==> src/rtl/riscv_arb_pkg.sv <==
// rtl/riscv_arb_pkg.sv - shared encodings for the I/D memory arbiter
package riscv_arb_pkg;

  // Arbiter FSM states
  typedef enum logic [1:0] {
    IDLE    = 2'b00,
    BUSY    = 2'b01,
    RELEASE = 2'b10
  } arb_state_e;

  // Requester identities, also used as bit positions in the req/grant vectors
  localparam logic REQ_D = 1'b0;
  localparam logic REQ_I = 1'b1;

  // Memory operation of the granted transaction
  localparam logic OP_RD = 1'b0;
  localparam logic OP_WR = 1'b1;

endpackage

==> src/rtl/riscv_mem_arbiter_if.sv <==
// rtl/riscv_mem_arbiter_if.sv - requester and memory bus bundle (optional RISCV_ARB_TIMEOUT_EN adds timeout flag)
interface riscv_mem_arbiter_if #(
  parameter int DATA_WIDTH = 128,
  parameter int S_ADDR     = 10
);
  logic                  i_riscv_arb_d_rden;
  logic                  i_riscv_arb_d_wren;
  logic [S_ADDR-1:0]     i_riscv_arb_d_addr;
  logic [DATA_WIDTH-1:0] i_riscv_arb_d_wdata;
  logic [DATA_WIDTH-1:0] o_riscv_arb_d_rdata;
  logic                  o_riscv_arb_d_ready;
  logic                  i_riscv_arb_i_rden;
  logic [S_ADDR-1:0]     i_riscv_arb_i_addr;
  logic [DATA_WIDTH-1:0] o_riscv_arb_i_rdata;
  logic                  o_riscv_arb_i_ready;
  logic                  o_riscv_arb_mem_rden;
  logic                  o_riscv_arb_mem_wren;
  logic [S_ADDR-1:0]     o_riscv_arb_mem_addr;
  logic [DATA_WIDTH-1:0] o_riscv_arb_mem_wdata;
  logic [DATA_WIDTH-1:0] i_riscv_arb_mem_rdata;
  logic                  i_riscv_arb_mem_ready;
`ifdef RISCV_ARB_TIMEOUT_EN
  logic                  o_riscv_arb_timeout;
`endif

  // Arbiter side
  modport slave (
    input  i_riscv_arb_d_rden, i_riscv_arb_d_wren, i_riscv_arb_d_addr, i_riscv_arb_d_wdata,
    input  i_riscv_arb_i_rden, i_riscv_arb_i_addr,
    input  i_riscv_arb_mem_rdata, i_riscv_arb_mem_ready,
    output o_riscv_arb_d_rdata, o_riscv_arb_d_ready, o_riscv_arb_i_rdata, o_riscv_arb_i_ready,
    output o_riscv_arb_mem_rden, o_riscv_arb_mem_wren, o_riscv_arb_mem_addr, o_riscv_arb_mem_wdata
`ifdef RISCV_ARB_TIMEOUT_EN
    , output o_riscv_arb_timeout
`endif
  );

  // Requester and memory side
  modport master (
    output i_riscv_arb_d_rden, i_riscv_arb_d_wren, i_riscv_arb_d_addr, i_riscv_arb_d_wdata,
    output i_riscv_arb_i_rden, i_riscv_arb_i_addr,
    output i_riscv_arb_mem_rdata, i_riscv_arb_mem_ready,
    input  o_riscv_arb_d_rdata, o_riscv_arb_d_ready, o_riscv_arb_i_rdata, o_riscv_arb_i_ready,
    input  o_riscv_arb_mem_rden, o_riscv_arb_mem_wren, o_riscv_arb_mem_addr, o_riscv_arb_mem_wdata
`ifdef RISCV_ARB_TIMEOUT_EN
    , input o_riscv_arb_timeout
`endif
  );

endinterface

==> src/rtl/riscv_rr_arb2.sv <==
// rtl/riscv_rr_arb2.sv - two-input round-robin grant with priority pointer
module riscv_rr_arb2
  import riscv_arb_pkg::*;
(
  input  logic       clk,
  input  logic       rst,
  input  logic [1:0] req,
  input  logic       advance,
  output logic [1:0] grant
);

  logic rr_ptr;

  // Pointer breaks ties only; a lone requester always wins
  always_comb begin
    grant = req;
    if (req == 2'b11) begin
      grant = (rr_ptr == REQ_I) ? 2'b10 : 2'b01;
    end
  end

  // After each grant the pointer favours the side that was not served
  always_ff @(posedge clk or posedge rst) begin
    if (rst) begin
      rr_ptr <= REQ_D;
    end else if (advance && (|grant)) begin
      rr_ptr <= grant[REQ_D] ? REQ_I : REQ_D;
    end
  end

endmodule

==> src/rtl/riscv_mem_arbiter.sv <==
// rtl/riscv_mem_arbiter.sv - I/D refill arbiter onto one memory (optional RISCV_ARB_TIMEOUT_EN watchdog)
module riscv_mem_arbiter
  import riscv_arb_pkg::*;
#(
  parameter int DATA_WIDTH  = 128,
  parameter int S_ADDR      = 10
`ifdef RISCV_ARB_TIMEOUT_EN
  , parameter int TIMEOUT_CYC = 1024
`endif
) (
  input logic                i_riscv_arb_clk,
  input logic                i_riscv_arb_rst,
  riscv_mem_arbiter_if.slave bus
);

  arb_state_e            state_q, state_d;
  logic                  gnt_q;
  logic                  op_q;
  logic [S_ADDR-1:0]     addr_q;
  logic [DATA_WIDTH-1:0] wdata_q;
  logic [1:0]            req;
  logic [1:0]            grant;
  logic                  gnt_id;
  logic                  start;
  logic                  tmo_hit;

  logic                  mem_rden, mem_wren, d_ready, i_ready;
  logic [S_ADDR-1:0]     mem_addr;
  logic [DATA_WIDTH-1:0] mem_wdata, d_rdata, i_rdata;

  assign req    = {bus.i_riscv_arb_i_rden, bus.i_riscv_arb_d_rden | bus.i_riscv_arb_d_wren};
  assign start  = (state_q == IDLE) && (|req);
  assign gnt_id = grant[REQ_I] ? REQ_I : REQ_D;

  riscv_rr_arb2 u_rr (
    .clk     (i_riscv_arb_clk),
    .rst     (i_riscv_arb_rst),
    .req     (req),
    .advance (start),
    .grant   (grant)
  );

`ifdef RISCV_ARB_TIMEOUT_EN
  localparam int TW = $clog2(TIMEOUT_CYC) + 1;
  logic [TW-1:0] tmo_cnt_q;
  logic          timeout_q;

  assign tmo_hit = (state_q == BUSY) && !bus.i_riscv_arb_mem_ready &&
                   (tmo_cnt_q == TW'(TIMEOUT_CYC - 1));

  // Count BUSY cycles; held at zero elsewhere so every BUSY starts fresh
  always_ff @(posedge i_riscv_arb_clk or posedge i_riscv_arb_rst) begin
    if (i_riscv_arb_rst) begin
      tmo_cnt_q <= '0;
      timeout_q <= 1'b0;
    end else begin
      tmo_cnt_q <= (state_q == BUSY) ? tmo_cnt_q + 1'b1 : '0;
      if (tmo_hit) timeout_q <= 1'b1;
    end
  end

  assign bus.o_riscv_arb_timeout = timeout_q;
`else
  assign tmo_hit = 1'b0;
`endif

  // State register
  always_ff @(posedge i_riscv_arb_clk or posedge i_riscv_arb_rst) begin
    if (i_riscv_arb_rst) state_q <= IDLE;
    else                 state_q <= state_d;
  end

  // Capture the winner's transaction so later request changes are ignored
  always_ff @(posedge i_riscv_arb_clk or posedge i_riscv_arb_rst) begin
    if (i_riscv_arb_rst) begin
      gnt_q   <= REQ_D;
      op_q    <= OP_RD;
      addr_q  <= '0;
      wdata_q <= '0;
    end else if (start) begin
      gnt_q   <= gnt_id;
      op_q    <= (gnt_id == REQ_D && bus.i_riscv_arb_d_wren) ? OP_WR : OP_RD;
      addr_q  <= (gnt_id == REQ_I) ? bus.i_riscv_arb_i_addr : bus.i_riscv_arb_d_addr;
      wdata_q <= (gnt_id == REQ_D) ? bus.i_riscv_arb_d_wdata : '0;
    end
  end

  // Next state and outputs; strobes decode from state so reset drops them at once
  always_comb begin
    state_d   = state_q;
    mem_rden  = 1'b0;
    mem_wren  = 1'b0;
    mem_addr  = '0;
    mem_wdata = '0;
    d_ready   = 1'b0;
    i_ready   = 1'b0;
    d_rdata   = '0;
    i_rdata   = '0;
    case (state_q)
      IDLE: if (|req) state_d = BUSY;
      BUSY: begin
        mem_rden  = (op_q == OP_RD);
        mem_wren  = (op_q == OP_WR);
        mem_addr  = addr_q;
        mem_wdata = wdata_q;
        if (bus.i_riscv_arb_mem_ready) begin
          state_d = RELEASE;
          if (gnt_q == REQ_D) begin
            d_ready = 1'b1;
            d_rdata = bus.i_riscv_arb_mem_rdata;
          end else begin
            i_ready = 1'b1;
            i_rdata = bus.i_riscv_arb_mem_rdata;
          end
        end else if (tmo_hit) begin
          state_d = RELEASE;
          if (gnt_q == REQ_D) d_ready = 1'b1;
          else                i_ready = 1'b1;
        end
      end
      RELEASE: state_d = IDLE;
      default: state_d = IDLE;
    endcase
  end

  assign bus.o_riscv_arb_mem_rden  = mem_rden;
  assign bus.o_riscv_arb_mem_wren  = mem_wren;
  assign bus.o_riscv_arb_mem_addr  = mem_addr;
  assign bus.o_riscv_arb_mem_wdata = mem_wdata;
  assign bus.o_riscv_arb_d_ready   = d_ready;
  assign bus.o_riscv_arb_d_rdata   = d_rdata;
  assign bus.o_riscv_arb_i_ready   = i_ready;
  assign bus.o_riscv_arb_i_rdata   = i_rdata;

endmodule

==> src/flat_wrapper.sv <==
// flat-port wrapper written by rule: the top's interface ports become plain ports
module riscv_mem_arbiter_flat import riscv_arb_pkg::*;
#(
  parameter int DATA_WIDTH  = 128,
  parameter int S_ADDR      = 10

)
  (i_riscv_arb_clk, i_riscv_arb_rst, bus_i_riscv_arb_d_rden, bus_i_riscv_arb_d_wren, bus_i_riscv_arb_d_addr, bus_i_riscv_arb_d_wdata, bus_i_riscv_arb_i_rden, bus_i_riscv_arb_i_addr, bus_i_riscv_arb_mem_rdata, bus_i_riscv_arb_mem_ready, bus_o_riscv_arb_d_rdata, bus_o_riscv_arb_d_ready, bus_o_riscv_arb_i_rdata, bus_o_riscv_arb_i_ready, bus_o_riscv_arb_mem_rden, bus_o_riscv_arb_mem_wren, bus_o_riscv_arb_mem_addr, bus_o_riscv_arb_mem_wdata);
  riscv_mem_arbiter_if #(.DATA_WIDTH(DATA_WIDTH), .S_ADDR(S_ADDR)) bus_i ();
  input logic i_riscv_arb_clk;
  input logic i_riscv_arb_rst;
  input wire logic [$bits(bus_i.i_riscv_arb_d_rden)-1:0] bus_i_riscv_arb_d_rden;
  input wire logic [$bits(bus_i.i_riscv_arb_d_wren)-1:0] bus_i_riscv_arb_d_wren;
  input wire logic [$bits(bus_i.i_riscv_arb_d_addr)-1:0] bus_i_riscv_arb_d_addr;
  input wire logic [$bits(bus_i.i_riscv_arb_d_wdata)-1:0] bus_i_riscv_arb_d_wdata;
  input wire logic [$bits(bus_i.i_riscv_arb_i_rden)-1:0] bus_i_riscv_arb_i_rden;
  input wire logic [$bits(bus_i.i_riscv_arb_i_addr)-1:0] bus_i_riscv_arb_i_addr;
  input wire logic [$bits(bus_i.i_riscv_arb_mem_rdata)-1:0] bus_i_riscv_arb_mem_rdata;
  input wire logic [$bits(bus_i.i_riscv_arb_mem_ready)-1:0] bus_i_riscv_arb_mem_ready;
  output wire logic [$bits(bus_i.o_riscv_arb_d_rdata)-1:0] bus_o_riscv_arb_d_rdata;
  output wire logic [$bits(bus_i.o_riscv_arb_d_ready)-1:0] bus_o_riscv_arb_d_ready;
  output wire logic [$bits(bus_i.o_riscv_arb_i_rdata)-1:0] bus_o_riscv_arb_i_rdata;
  output wire logic [$bits(bus_i.o_riscv_arb_i_ready)-1:0] bus_o_riscv_arb_i_ready;
  output wire logic [$bits(bus_i.o_riscv_arb_mem_rden)-1:0] bus_o_riscv_arb_mem_rden;
  output wire logic [$bits(bus_i.o_riscv_arb_mem_wren)-1:0] bus_o_riscv_arb_mem_wren;
  output wire logic [$bits(bus_i.o_riscv_arb_mem_addr)-1:0] bus_o_riscv_arb_mem_addr;
  output wire logic [$bits(bus_i.o_riscv_arb_mem_wdata)-1:0] bus_o_riscv_arb_mem_wdata;
  assign bus_i.i_riscv_arb_d_rden = bus_i_riscv_arb_d_rden;
  assign bus_i.i_riscv_arb_d_wren = bus_i_riscv_arb_d_wren;
  assign bus_i.i_riscv_arb_d_addr = bus_i_riscv_arb_d_addr;
  assign bus_i.i_riscv_arb_d_wdata = bus_i_riscv_arb_d_wdata;
  assign bus_i.i_riscv_arb_i_rden = bus_i_riscv_arb_i_rden;
  assign bus_i.i_riscv_arb_i_addr = bus_i_riscv_arb_i_addr;
  assign bus_i.i_riscv_arb_mem_rdata = bus_i_riscv_arb_mem_rdata;
  assign bus_i.i_riscv_arb_mem_ready = bus_i_riscv_arb_mem_ready;
  assign bus_o_riscv_arb_d_rdata = bus_i.o_riscv_arb_d_rdata;
  assign bus_o_riscv_arb_d_ready = bus_i.o_riscv_arb_d_ready;
  assign bus_o_riscv_arb_i_rdata = bus_i.o_riscv_arb_i_rdata;
  assign bus_o_riscv_arb_i_ready = bus_i.o_riscv_arb_i_ready;
  assign bus_o_riscv_arb_mem_rden = bus_i.o_riscv_arb_mem_rden;
  assign bus_o_riscv_arb_mem_wren = bus_i.o_riscv_arb_mem_wren;
  assign bus_o_riscv_arb_mem_addr = bus_i.o_riscv_arb_mem_addr;
  assign bus_o_riscv_arb_mem_wdata = bus_i.o_riscv_arb_mem_wdata;
  riscv_mem_arbiter #(.DATA_WIDTH(DATA_WIDTH), .S_ADDR(S_ADDR)) u_core (.i_riscv_arb_clk(i_riscv_arb_clk), .i_riscv_arb_rst(i_riscv_arb_rst), .bus(bus_i));
endmodule
==> config.mk <==
export PLATFORM = asap7
export DESIGN_NAME = riscv_mem_arbiter_flat
export DESIGN_NICKNAME = d
export VERILOG_FILES = /design/src/rtl/riscv_arb_pkg.sv /design/src/rtl/riscv_mem_arbiter_if.sv /design/src/rtl/riscv_rr_arb2.sv /design/src/rtl/riscv_mem_arbiter.sv /design/src/flat_wrapper.sv
export SDC_FILE = /design/constraint.sdc
export NUM_CORES = 1
export LEC_CHECK = 0
export ABC_CLOCK_PERIOD_IN_PS = 550
export BUFFER_PORTS_ARGS = -buffer_cell BUFx2_ASAP7_75t_R
export CAP_MARGIN = 20
export CORE_AREA = 1.5 1.5 21.7 21.9
export CORNER = TC
export CTS_CLUSTER_SIZE = 14
export DETAILED_ROUTE_END_ITERATION = 10
export DIE_AREA = 0 0 23.2 23.4
export GPL_TIMING_DRIVEN = 0
export PLACE_DENSITY = 0.63
export SYNTH_ARGS = -nofsm -noshare
export SYNTH_HDL_FRONTEND = slang
export SYNTH_SLANG_ARGS = --single-unit
==> constraint.sdc <==
# times in ps, capacitances in fF
create_clock -name i_riscv_arb_clk -period 550 [get_ports i_riscv_arb_clk]
set_input_delay 55 -clock i_riscv_arb_clk [delete_from_list [all_inputs] [get_ports i_riscv_arb_clk]]
set_output_delay 55 -clock i_riscv_arb_clk [all_outputs]
set_load 5 [all_outputs]
==> asap7_excerpts/config.mk <==
# Some lines of asap7/config.mk
# A value set with ?= is a default, which the design's own settings replace.
export DONT_USE_CELLS          = *x1p*_ASAP7* *xp*_ASAP7*
export DONT_USE_CELLS          += SDF* ICG*
export PLACE_DENSITY ?= 0.60
export MIN_ROUTING_LAYER       ?= M2
export MIN_CLK_ROUTING_LAYER   ?= M4
export MAX_ROUTING_LAYER       ?= M7
==> asap7_excerpts/tech.lef <==
# Some lines of asap7/lef/asap7_tech_1x_201209.lef
LAYER M2
  TYPE ROUTING ;
  DIRECTION HORIZONTAL ;
  WIDTH 0.018 ;
  PITCH 0.045 0.036 ;
END M2
LAYER M3
  TYPE ROUTING ;
  DIRECTION VERTICAL ;
  PITCH 0.036 ;
  WIDTH 0.018 ;
END M3
LAYER M4
  TYPE ROUTING ;
  DIRECTION HORIZONTAL ;
  PITCH 0.048 ;
  WIDTH 0.024 ;
END M4
LAYER M5
  TYPE ROUTING ;
  DIRECTION VERTICAL ;
  PITCH 0.048 ;
  WIDTH 0.024 ;
END M5
LAYER M6
  TYPE ROUTING ;
  DIRECTION HORIZONTAL ;
  PITCH 0.064 ;
  WIDTH 0.032 ;
END M6
LAYER M7
  TYPE ROUTING ;
  DIRECTION VERTICAL ;
  PITCH 0.064 ;
  WIDTH 0.032 ;
  TYPE ROUTING ;
  DIRECTION VERTICAL ;
END M7
# Some lines of asap7/lef/asap7sc7p5t_28_R_1x_220121a.lef
SITE asap7sc7p5t
  CLASS CORE ;
  SIZE 0.054 BY 0.270 ;
END asap7sc7p5t
==> asap7_excerpts/setRC.tcl <==
# Some lines of asap7/setRC.tcl
# kohm/um and fF/um, for estimates until the routed wires are extracted.
set_layer_rc -layer M2 -resistance 4.62311E-02 -capacitance 1.84542E-01
set_layer_rc -layer M3 -resistance 3.63251E-02 -capacitance 1.53955E-01
set_layer_rc -layer M4 -resistance 2.03083E-02 -capacitance 1.89434E-01
set_layer_rc -layer M5 -resistance 1.93005E-02 -capacitance 1.71593E-01
set_layer_rc -layer M6 -resistance 1.18619E-02 -capacitance 1.76146E-01
set_layer_rc -layer M7 -resistance 1.25311E-02 -capacitance 1.47030E-01
set_wire_rc -signal -resistance 3.23151E-02 -capacitance 1.73323E-01
set_wire_rc -clock -resistance 5.13971E-02 -capacitance 1.44549E-01
==> asap7_excerpts/cells.lib <==
/* Excerpt of the cell library that the flow read, with its values unchanged. It holds, for a
   selection of cell families, the type with the most total area after synthesis of run 1. It also
   covers part of the worst setup path after layout of run 1. Some of that path's arcs have their
   delay table, in full. Further tables are examples, with their first few index points only. Units
   and nominal conditions, the same in each file, are given once. Everything else is left out. */
/* asap7/lib/NLDM/asap7sc7p5t_AO_RVT_TT_nldm_211120.lib.gz */
library (asap7sc7p5t_AO_RVT_TT_nldm_211120) {
  delay_model : table_lookup;
  capacitive_load_unit (1,ff);
  leakage_power_unit : "1pW";
  time_unit : "1ps";
  voltage_unit : "1V";
  nom_temperature : 25;
  nom_voltage : 0.7;
  operating_conditions (PVT_0P7V_25C) {
    process : 1;
    temperature : 25;
    voltage : 0.7;
  }
  cell (AO22x2_ASAP7_75t_R) {
    area : 0.1458;
    leakage_power () {
      value : 189.949;
    }
    pin (Y) {
      direction : output;
      function : "(A1 * A2) + (B1 * B2)";
    }
    pin (A1) {
      direction : input;
      capacitance : 0.510194;
    }
    pin (A2) {
      direction : input;
      capacitance : 0.558678;
    }
    pin (B1) {
      direction : input;
      capacitance : 0.546109;
    }
    pin (B2) {
      direction : input;
      capacitance : 0.584891;
    }
  }
}
/* asap7/lib/NLDM/asap7sc7p5t_INVBUF_RVT_TT_nldm_220122.lib.gz */
library (asap7sc7p5t_INVBUF_RVT_TT_nldm_211120) {
  lu_table_template (delay_template_7x7_x1) {
    variable_1 : input_net_transition;
    variable_2 : total_output_net_capacitance;
  }
  cell (INVx1_ASAP7_75t_R) {
    area : 0.04374;
    leakage_power () {
      value : 51.1588;
    }
    pin (Y) {
      direction : output;
      function : "!A";
      timing () {
        related_pin : "A";
        timing_sense : negative_unate;
        timing_type : combinational;
        cell_rise (delay_template_7x7_x1) {
          index_1 ("5, 10, 20, 40, 80, 160, 320");
          index_2 ("0.72, 1.44, 2.88, 5.76, 11.52, 23.04, 46.08");
          values ( \
            "6.90715, 9.84125, 15.5755, 26.9756, 49.6911, 95.0852, 185.841", \
            "8.69936, 11.6159, 17.3129, 28.738, 51.4415, 96.774, 187.526", \
            "11.5932, 15.2686, 21.1646, 32.4575, 55.0418, 100.506, 191.151", \
            "15.6899, 20.6986, 28.2361, 39.9619, 62.513, 107.798, 198.791", \
            "21.0838, 28.1233, 38.7407, 54.3196, 77.9532, 123.03, 213.516", \
            "28.5652, 38.3047, 53.061, 74.7708, 106.1, 154.007, 243.749", \
            "38.8422, 52.0426, 72.259, 102.852, 146.785, 210.057, 305.864" \
          );
        }
      }
    }
    pin (A) {
      direction : input;
      capacitance : 0.619928;
    }
  }
}
/* asap7/lib/NLDM/asap7sc7p5t_SEQ_RVT_TT_nldm_220123.lib */
library (asap7sc7p5t_SEQ_RVT_TT_nldm_220123) {
  lu_table_template (delay_template_7x7) {
    variable_1 : input_net_transition;
    variable_2 : total_output_net_capacitance;
  }
  power_lut_template (passive_power_template_7x1) {
    variable_1 : input_transition_time;
  }
  cell (DFFASRHQNx1_ASAP7_75t_R) {
    area : 0.37908;
    leakage_power () {
      value : 288.555;
    }
    pin (QN) {
      direction : output;
      function : "IQN";
      timing () {
        related_pin : "CLK";
        timing_sense : non_unate;
        timing_type : rising_edge;
        cell_fall (delay_template_7x7) {
          index_1 ("5, 10, 20, 40, 80, 160, 320");
          index_2 ("0.72, 1.44, 2.88, 5.76, 11.52, 23.04, 46.08");
          values ( \
            "52.3163, 58.133, 67.2161, 80.6453, 102.26, 141.037, 216.121", \
            "54.0278, 59.8579, 68.9454, 82.3745, 103.994, 142.767, 217.848", \
            "57.3852, 63.2169, 72.3062, 85.7377, 107.359, 146.133, 221.215", \
            "63.0432, 68.8819, 77.9739, 91.4094, 113.046, 151.79, 226.828", \
            "71.2421, 77.1001, 86.1947, 99.6339, 121.274, 160.028, 235.072", \
            "82.509, 88.3227, 97.4044, 110.844, 132.466, 171.227, 246.26", \
            "97.6352, 103.419, 112.47, 125.896, 147.549, 186.348, 261.403" \
          );
        }
      }
    }
    pin (CLK) {
      direction : input;
      capacitance : 0.462899;
      internal_power () {
        when : "(!D * !RESETN * !SETN * !QN)";
        rise_power (passive_power_template_7x1) {
          index_1 ("5, 10, 20");
          values ( \
            "0.267014, 0.264108, 0.259228" \
          );
        }
      }
    }
    pin (D) {
      direction : input;
      capacitance : 0.561679;
    }
    pin (RESETN) {
      direction : input;
      capacitance : 0.73979;
    }
    pin (SETN) {
      direction : input;
      capacitance : 1.07945;
    }
    ff (IQN,IQNN) {
      clear : "!SETN";
      clocked_on : "CLK";
      next_state : "!D";
      preset : "!RESETN";
    }
  }
}
/* asap7/lib/NLDM/asap7sc7p5t_SIMPLE_RVT_TT_nldm_211120.lib.gz */
library (asap7sc7p5t_SIMPLE_RVT_TT_nldm_211120) {
  power_lut_template (power_template_7x7_x1) {
    variable_1 : input_transition_time;
    variable_2 : total_output_net_capacitance;
  }
  cell (AND2x2_ASAP7_75t_R) {
    area : 0.08748;
    leakage_power () {
      value : 149.786;
    }
    pin (Y) {
      direction : output;
      function : "(A * B)";
      internal_power () {
        related_pin : "B";
        rise_power (power_template_7x7_x1) {
          index_1 ("5, 10, 20");
          index_2 ("1.44, 2.88");
          values ( \
            "0.175097, 0.183024", \
            "0.171715, 0.179555", \
            "0.165623, 0.170173" \
          );
        }
      }
    }
    pin (A) {
      direction : input;
      capacitance : 0.483326;
    }
    pin (B) {
      direction : input;
      capacitance : 0.526322;
    }
  }
}
# == Word-level counts from Yosys, hierarchy flattened ==
# Index checks and enable logic that the tools add are counted.
# Widths: inputs -> output; s select.
# totals
register_bits,143
output_inout_bits,398
elab_cells,46
# op_classes
reduce_logical,7
n_mux,26
n_bitwise,3
n_eq_ne,4
# op_table
cell,count
$mux 128,8
$mux 10,2
$mux 1,11
$mux 2,4
$ne 2x2->1 const B,2
$pmux 2 s2,1
$reduce_or 2->1,2
$logic_and 1x1->1,3
$eq 2x1->1 const B,1
$eq 2x2->1 const B,1
$logic_not 2->1,1
$not 1->1,2
$reduce_and 2->1,1
$or 1x1->1,1

# == Depth between registers and ports, before layout ==
# Gate-level depths: netlist of run 1.
# logic_depth
ltp_word,7
mapped_depth,6
depth_no_buf,3

# == Cells and area by module ==
# Synthesis of run 1 repeated with hierarchy kept, for this count alone.
# hier_totals
hier_cells,1121
hier_area_um2,135.798
# modules_own_cells
mod,area_per_inst_um2,seq_area_each_um2,cells_per_inst,n_inst
riscv_mem_arbiter,134.778,53.829,1112,1
riscv_rr_arb2,1.021,0.379,9,1

# == Worst setup path after synthesis of run 1 ==
# Ideal clock, no wire load.
# synth_timing
kind,reg-to-output
startpoint,register u_core.state_q[0]
endpoint,output port bus_o_riscv_arb_d_rdata[108]
arrival_time_ps,223.1
setup_slack_ps,271.9
path_stages_with_launch,6
required_time_ps,495.0
path_cell_list,DFFASRHQNx1 -> INVx1 -> AND4x1 -> BUFx2 -> BUFx3 -> AND2x2
# synth_via
elab_chain_cells,2
# synth_lines
element,line,rtl
"start, declared",riscv_mem_arbiter.sv:16,"arb_state_e state_q, state_d;"
"start signal, assigned",riscv_mem_arbiter.sv:70,else state_q <= state_d;
$eq 2x1->1,riscv_mem_arbiter.sv:99,case (state_q)
$mux 128,riscv_mem_arbiter.sv:99,
"end, declared",flat_wrapper.sv:20,output wire logic [$bits(bus_i.o_riscv_arb_d_rdata)-1:0] bus_o_riscv_arb_d_rdata;
# Every way passes these cells.

# == Worst setup path after layout of run 1 ==
# layout_timing
startpoint,register u_core.state_q[0]
endpoint,output port bus_o_riscv_arb_d_rdata[58]
# Same word-level chain as after synthesis.

# == The excerpt's cells in the synthesized netlist of run 1 ==
# synth_cells_by_type
lib_cell,count,area_um2
DFFASRHQNx1,143,54.208
AND2x2,256,22.395
AO22x2,112,16.330
INVx1,133,5.817
other types (19),307,28.752
all cells,951,127.502

# == Cell delays on the worst setup path of the routed design of run 1 ==
# With extracted wires. A load is pins plus wire; the timer also models wire resistance, so a delay can differ from the table's value at that load.
# layout_launch
kind,reg-to-output
launch_clk_at_ps,86.0
# layout_arcs
lib_cell,arc,edge_in_out,wire_delay_in_ps,input_slew_ps,fanout,load_fF,cell_delay_ps,out_arrival_ps
DFFASRHQNx1,CLK to QN,rise to fall,0.0,14.9,2,1.78,63.5,149.5
INVx1,A to Y,fall to rise,0.2,30.6,8,7.57,43.0,192.6
AND4x1,C to Y,rise to rise,0.2,73.4,3,3.36,52.6,245.5
BUFx3,A to Y,rise to rise,1.2,39.3,10,8.50,34.9,281.5
BUFx2,A to Y,rise to rise,1.9,31.8,10,7.48,37.7,321.1
AND2x2,B to Y,rise to rise,0.3,38.5,1,2.17,30.4,351.8
BUFx2,A to Y,rise to rise,0.7,16.1,1,5.40,29.2,381.7
# layout_path_end
arrival_time_ps,382.4
required_time_ps,495.0
setup_slack_ps,112.6

==> results of run 1 <==
## through the flow
step / hold WS [ps] / util, % / setup slack (ps)
2_1_floorplan: 51.37 / - / 108.1
3_3_place_gp: 58.55 / 45.99 / -37.41
3_5_place_dp: 59.20 / 46.22 / 204.5
4_1_cts: 0.05661 / 50.61 / 108.6
5_1_grt: 0.1356 / 52.40 / 91.52
6_report: 6.611 / 52.40 / 112.6
## final cells by class
| type | instances | area [um2] |
|---|---|---|
| fill | 2170 | 194.1 |
| timing repair buffer | 949 | 69.91 |
| multi-input combinational | 581 | 59.50 |
| sequential | 143 | 54.21 |
| buffer | 93 | 7.932 |
| tie | 143 | 6.255 |
| inverter | 133 | 5.861 |
| clock buffer | 24 | 4.680 |
| tap | 150 | 4.374 |
| clock inverter | 8 | 1.006 |
## worst max path at each step
stage | slack (ps) | cells past startpoint | end
CTS | 109 | 6 | bus_o_riscv_arb_d_rdata[60]
global route | 92 | 6 | bus_o_riscv_arb_d_rdata[60]
global placement | -37 | 2 | u_core.wdata_q[85]$_DFFE_PP0P_
floorplan | 108 | 1 | u_core.addr_q[0]$_DFFE_PP0P_
finish | 113 | 6 | bus_o_riscv_arb_d_rdata[58]
detailed placement | 204 | 6 | bus_o_riscv_arb_d_rdata[60]
## tightest hold or removal path: stages
cell    delay, ps
BUFx2          17
BUFx2          18
AO22x2         18
## cell usage after synthesis
cell,count,area (um2)
AND3x1,132,11.55
AO22x2,112,16.33
AOI22x1,10,1.458
NAND2x1,12,1.050
AND2x4,1,0.1458
OR2x2,1,0.08748
OR3x1,1,0.08748
NOR2x1,10,0.8748
AND2x2,256,22.39
BUFx3,13,1.137
AO21x1,1,0.08748
BUFx4f,2,0.2333
BUFx2,66,4.811
INVx1,133,5.817
AO22x1,16,2.100
AND4x1,2,0.2041
BUFx6f,12,1.750
TIEHIx1,1,0.04374
DFFASRHQNx1,143,54.21
OA21x2,1,0.1021
OA211x2,12,1.400
AOI21x1,2,0.2333
OAI21x1,12,1.400
## registers in the layout, indices dropped and copies added, names as in the netlist
| signal | count |
|---|---|
| u_core.wdata_q | 128 |
| u_core.state_q | 2 |
| u_core.u_rr.rr_ptr | 1 |
| u_core.addr_q | 10 |
| u_core.op_q | 1 |
| u_core.gnt_q | 1 |
## kinds of logic after synthesis
group	synth area share, %
AND/OR/NAND/NOR	28.54
other	0.03431
flip-flops	42.52
AO/OA/AOI/OAI	18.12
buffers and inverters	10.78
## layer usage
| metal | part of all wire (%) | up-vias |
|---|---|---|
| M1 | - | 5167 |
| M6 | 0 | 2 |
| M3 | 48 | 1432 |
| M5 | 8.0 | 2 |
| M2 | 29 | 7595 |
| M4 | 15 | 411 |
| M7 | 0 | - |
## what timing repair did
action | in CTS | in global routing
endpoints found under the hold margin | 183 | 101
endpoints found under the setup margin | 0 | 0
hold buffers | 168 | 100
## power groups by stage
stage          Sequential [mW]  Clock [mW]  Combinational (mW)
3_3_place_gp             0.507           0                1.32
3_5_place_dp             0.506           0                1.32
4_1_cts                  0.501       0.318                1.35
6_report                 0.501       0.315                1.36
5_1_grt                  0.506       0.329                1.41
2_1_floorplan            0.502           0               0.969
==> results.json, run 1 <==
{
  "rsz0062_at_grt": "false",
  "first_global_vias": 12800,
  "grt_max_degree": 51,
  "period_minus_slack_ps": 437.4,
  "arrival_ps": 382,
  "switching_power_mw": 0.9865,
  "final_common_cell": "BUFx2",
  "min_from": "bus_i_riscv_arb_d_wdata[24]",
  "wirelength_mm": 6.532,
  "grtUsagem4_pct": 7.491,
  "htree_levels": 4,
  "cts_resized": 0,
  "start_util_pct": 31.26,
  "cts_root_buf": "BUFx4",
  "worstSetupPathType": "register to primary output",
  "die_w_um": 23.20,
  "drtPass1Iterations": 4,
  "worst-path-buf-inv": 4,
  "p_seq_share_pct": 23.0,
  "rows": 75,
  "cpLargestDelayFamily": "buffers and inverters",
  "dp_cells": 1924,
  "gr-total-overflow": 0,
  "core-area_um2": 407.9,
  "p_comb_share_pct": 62.5,
  "ant_nets": 0,
  "reg2regPathDepth": 6,
  "wl_m2_mm": 1.904,
  "reg2reg_slack_ps": 266,
  "cap_violations": 0,
  "p_leak_nw": 193.3,
  "ir_worst_vdd_uv": 2636,
  "skew_ps": 5.233,
  "gr-usage-all-layers_pct": 13.43,
  "setup_viol": 0,
  "fin_tns_setup_ps": 0,
  "m2_usage_pct": 24.43,
  "final_cells": 2224,
  "status": "finished clean",
  "gp_congestion": 0.6724,
  "fmax_ghz": 2.286,
  "pwr-share-clk_pct": 14.5,
  "r2r_start": "u_core.state_q[1]$_DFFE_PP0P_",
  "clk_pin_slew_ps": 16,
  "swShare_pct": 45.29,
  "crit_required_ps": 495,
  "area_delta_synth_final_pct": 67.63,
  "critPathMostFrequentCell": "BUFx2",
  "final_area_um2": 213.7,
  "yosysSeqAreaShare_pct": 42.52,
  "drtIter0Drc": 223,
  "vias": 14610,
  "finalCritPeriodShare_pct": 79.53,
  "cts_tree": "built",
  "drt-wirelength-per-cell_um": 2.937,
  "wl_m3_mm": 3.141,
  "synth-seq-cells": 143,
  "yosys_warnings": 1,
  "rr_endpoint": "u_core.wdata_q[0]$_DFFE_PP0P_",
  "hp-class": "input pin to register",
  "relSlewSlack_pct": 60.05,
  "die-area_um2": 542.9,
  "cts_max_path_buffers": 2,
  "clock_latency_ps": 86,
  "grt.busiest_layer": "M3",
  "post_dp_cell_area_um2": 188.5,
  "p_total_mw": 2.178,
  "hold_viol": 0,
  "io_buffers": 679,
  "mostFrequentLayoutCells": "BUFx2 (1,013), AND2x2 (256), DFFASRHQNx1 (143), TIEHIx1 (143)",
  "cts.sinks": 143,
  "cp_slowest_stage_delay_ps": 64,
  "use_m3_pct": 27.65,
  "start_kind": "register",
  "chipHeight_um": 23.40,
  "antennaDiodeCount": 0,
  "io_pins": 680,
  "post-cts-setup-buffers": 0,
  "cts_buffers": 17,
  "route.m4.wl_um": 962,
  "whs_path_depth": 3,
  "grt_pass1_wl_mm": 8.740,
  "synth_area_per_cell_um2": 0.1341,
  "drive_above_1_share_pct": 70.30,
  "path_cells": "INVx1, AND4x1, BUFx3, BUFx2, AND2x2, BUFx2",
  "slowest_stage": "DFFASRHQNx1",
  "fin_nets": 2343,
  "path_max_fanout": 10,
  "crit_path_start": "u_core.state_q[0]$_DFFE_PP0P_",
  "drc": 0,
  "critPathCaptureType": "primary output",
  "synth_area_um2": 127.5,
  "viasPerCell": 6.569,
  "synth_cells": 951,
  "p_int_mw": 1.192,
  "worst-slew-pin-transition_ps": 127.9,
  "ys_types": 23,
  "power.density_nw_per_um2": 10190,
  "min_delay_worst_endpoint": "u_core.wdata_q[24]$_DFFE_PP0P_",
  "place.detailed.hpwl_mm": 5.351,
  "finalMaxSlewViolations": 0
}
Power figures use the tool's default switching activity.
==> run 2: changes to the inputs <==
ABC_CLOCK_PERIOD_IN_PS = 440   (was 550)
clock period = 440 ps   (was 550 ps; I/O delays follow)
==> results.json, run 2 (synthesis gave the netlist of run 1 again) <==
{
  "status": "finished clean",
  "start_kind": "register",
  "io_buffers": 679,
  "p_leak_nw": 195.0,
  "critPathMostFrequentCell": "BUFx2",
  "cts_root_buf": "BUFx4",
  "cts_tree": "built",
  "slowest_stage": "DFFASRHQNx1",
  "viasPerCell": 6.460,
  "wirelength_mm": 6.433,
  "fin_tns_setup_ps": 0,
  "htree_levels": 4,
  "relSlewSlack_pct": 57.21,
  "io_pins": 680,
  "cp_slowest_stage_delay_ps": 67,
  "fin_nets": 2367,
  "cap_violations": 0,
  "antennaDiodeCount": 0,
  "worst-slew-pin-transition_ps": 136.9,
  "gr-usage-all-layers_pct": 13.63,
  "mostFrequentLayoutCells": "BUFx2 (1,037), AND2x2 (256), DFFASRHQNx1 (143), TIEHIx1 (143), AND3x1 (132)",
  "largestRegisters": "u_core.wdata_q: 128 flops, u_core.addr_q: 10 flops, u_core.state_q: 2 flops",
  "hp-class": "input pin to register",
  "critPathCaptureType": "primary output",
  "drtPass1Iterations": 4,
  "power.density_nw_per_um2": 12690,
  "die-area_um2": 542.9,
  "chipHeight_um": 23.40,
  "start_util_pct": 31.26,
  "setup_viol": 0,
  "rsz0062_at_grt": "false",
  "path_cells": "INVx2, AND4x1, BUFx3, BUFx2, AND2x2, BUFx2",
  "gp_congestion": 0.6724,
  "final_common_cell": "BUFx2",
  "gr-total-overflow": 0,
  "clock_latency_ps": 86,
  "drc": 0,
  "fmax_ghz": 2.416,
  "regMostFlops": "u_core.wdata_q",
  "p_total_mw": 2.735,
  "ir_worst_vdd_uv": 3303,
  "first_global_vias": 13360,
  "finalCritPeriodShare_pct": 94.07,
  "period_minus_slack_ps": 413.9,
  "place.detailed.hpwl_mm": 5.351,
  "hold_viol": 0,
  "crit_required_ps": 396,
  "cts_buffers": 17,
  "path_max_fanout": 10,
  "core-area_um2": 407.9,
  "drive_above_1_share_pct": 70.69,
  "skew_ps": 5.137,
  "grt_pass1_wl_mm": 8.913,
  "cpLargestDelayFamily": "buffers and inverters",
  "finalMaxSlewViolations": 0,
  "utilization_pct": 52.83,
  "worst-path-buf-inv": 4,
  "clk_pin_slew_ps": 16,
  "drt-wirelength-per-cell_um": 2.862,
  "largest_reg_flops": 128,
  "ant_nets": 0,
  "grt_max_degree": 51,
  "vias": 14520,
  "die_w_um": 23.20,
  "drtIter0Drc": 187,
  "arrival_ps": 370,
  "cts.sinks": 143,
  "worstSetupPathType": "register to primary output",
  "cts_max_path_buffers": 2,
  "post-cts-setup-buffers": 0,
  "rows": 75,
  "area_delta_synth_final_pct": 69.01
}
-- run 2: worst reg2reg max path, stage by stage (launching register included) --
cell	delay [ps]
DFFASRHQNx1	60
BUFx6f	27
AND2x4	25
NAND2x1	38
BUFx3	46
BUFx3	36
AO22x2	31
-- run 2: what timing repair did --
item	4_1_cts	5_1_grt
resized for setup	0	1
hold endpoints to repair	185	3
endpoints found under the setup margin	0	109
hold buffers	289	3
-- run 2: metal layers --
layer  global-route usage [%]  routed length, um  share of wire (%)
M5                      6.609                530                8.2
M3                      28.16               3050                 47
M2                      24.49               1911                 30
M4                      7.663                940                 15
M6                          0                  0                  0
M7                          0                  0                  0
-- run 2: layout make-up --
class	instances	area [um2]
buffer	93	7.932
clock buffer	24	4.680
clock inverter	8	1.006
fill	2234	192.4
inverter	133	5.876
multi-input combinational	581	59.50
sequential	143	54.21
tap	150	4.374
tie	143	6.255
timing repair buffer	973	71.66
-- run 2: metrics by stage --
step           hold WS [ps]  cell area (um2)  cells  setup slack (ps)
2_1_floorplan         40.37            133.7   1093             9.081
5_1_grt              0.1836            215.5   2248             8.500
3_3_place_gp          58.55            187.6   1922            -136.4
3_5_place_dp          59.20            188.5   1924             105.5
6_report              7.999            215.5   2248             26.11
4_1_cts              0.1039            215.3   2245             9.624
-- run 2: path summary, 6_finish.rpt --
kind | depth (start not counted) | startpoint | end | slack [ps]
max in group asynchronous | 6 | i_riscv_arb_rst | u_core.wdata_q[76]$_DFFE_PP0P_ | 272
hold reg to reg | 1 | u_core.addr_q[8]$_DFFE_PP0P_ | u_core.addr_q[8]$_DFFE_PP0P_ | 61
setup reg to reg | 6 | u_core.state_q[1]$_DFFE_PP0P_ | u_core.wdata_q[0]$_DFFE_PP0P_ | 158
min in group asynchronous | 4 | i_riscv_arb_rst | u_core.wdata_q[38]$_DFFE_PP0P_ | 9
setup / recovery | 6 | u_core.state_q[0]$_DFFE_PP0P_ | bus_o_riscv_arb_d_rdata[58] | 26
hold / removal | 4 | bus_i_riscv_arb_d_wdata[31] | u_core.wdata_q[31]$_DFFE_PP0P_ | 8
-- run 2: power by group --
group / internal [mW] / switching, mW / total (mW)
logic: 0.708 / 1.01 / 1.72
clock network: 0.228 / 0.165 / 0.393
registers: 0.568 / 0.0581 / 0.626
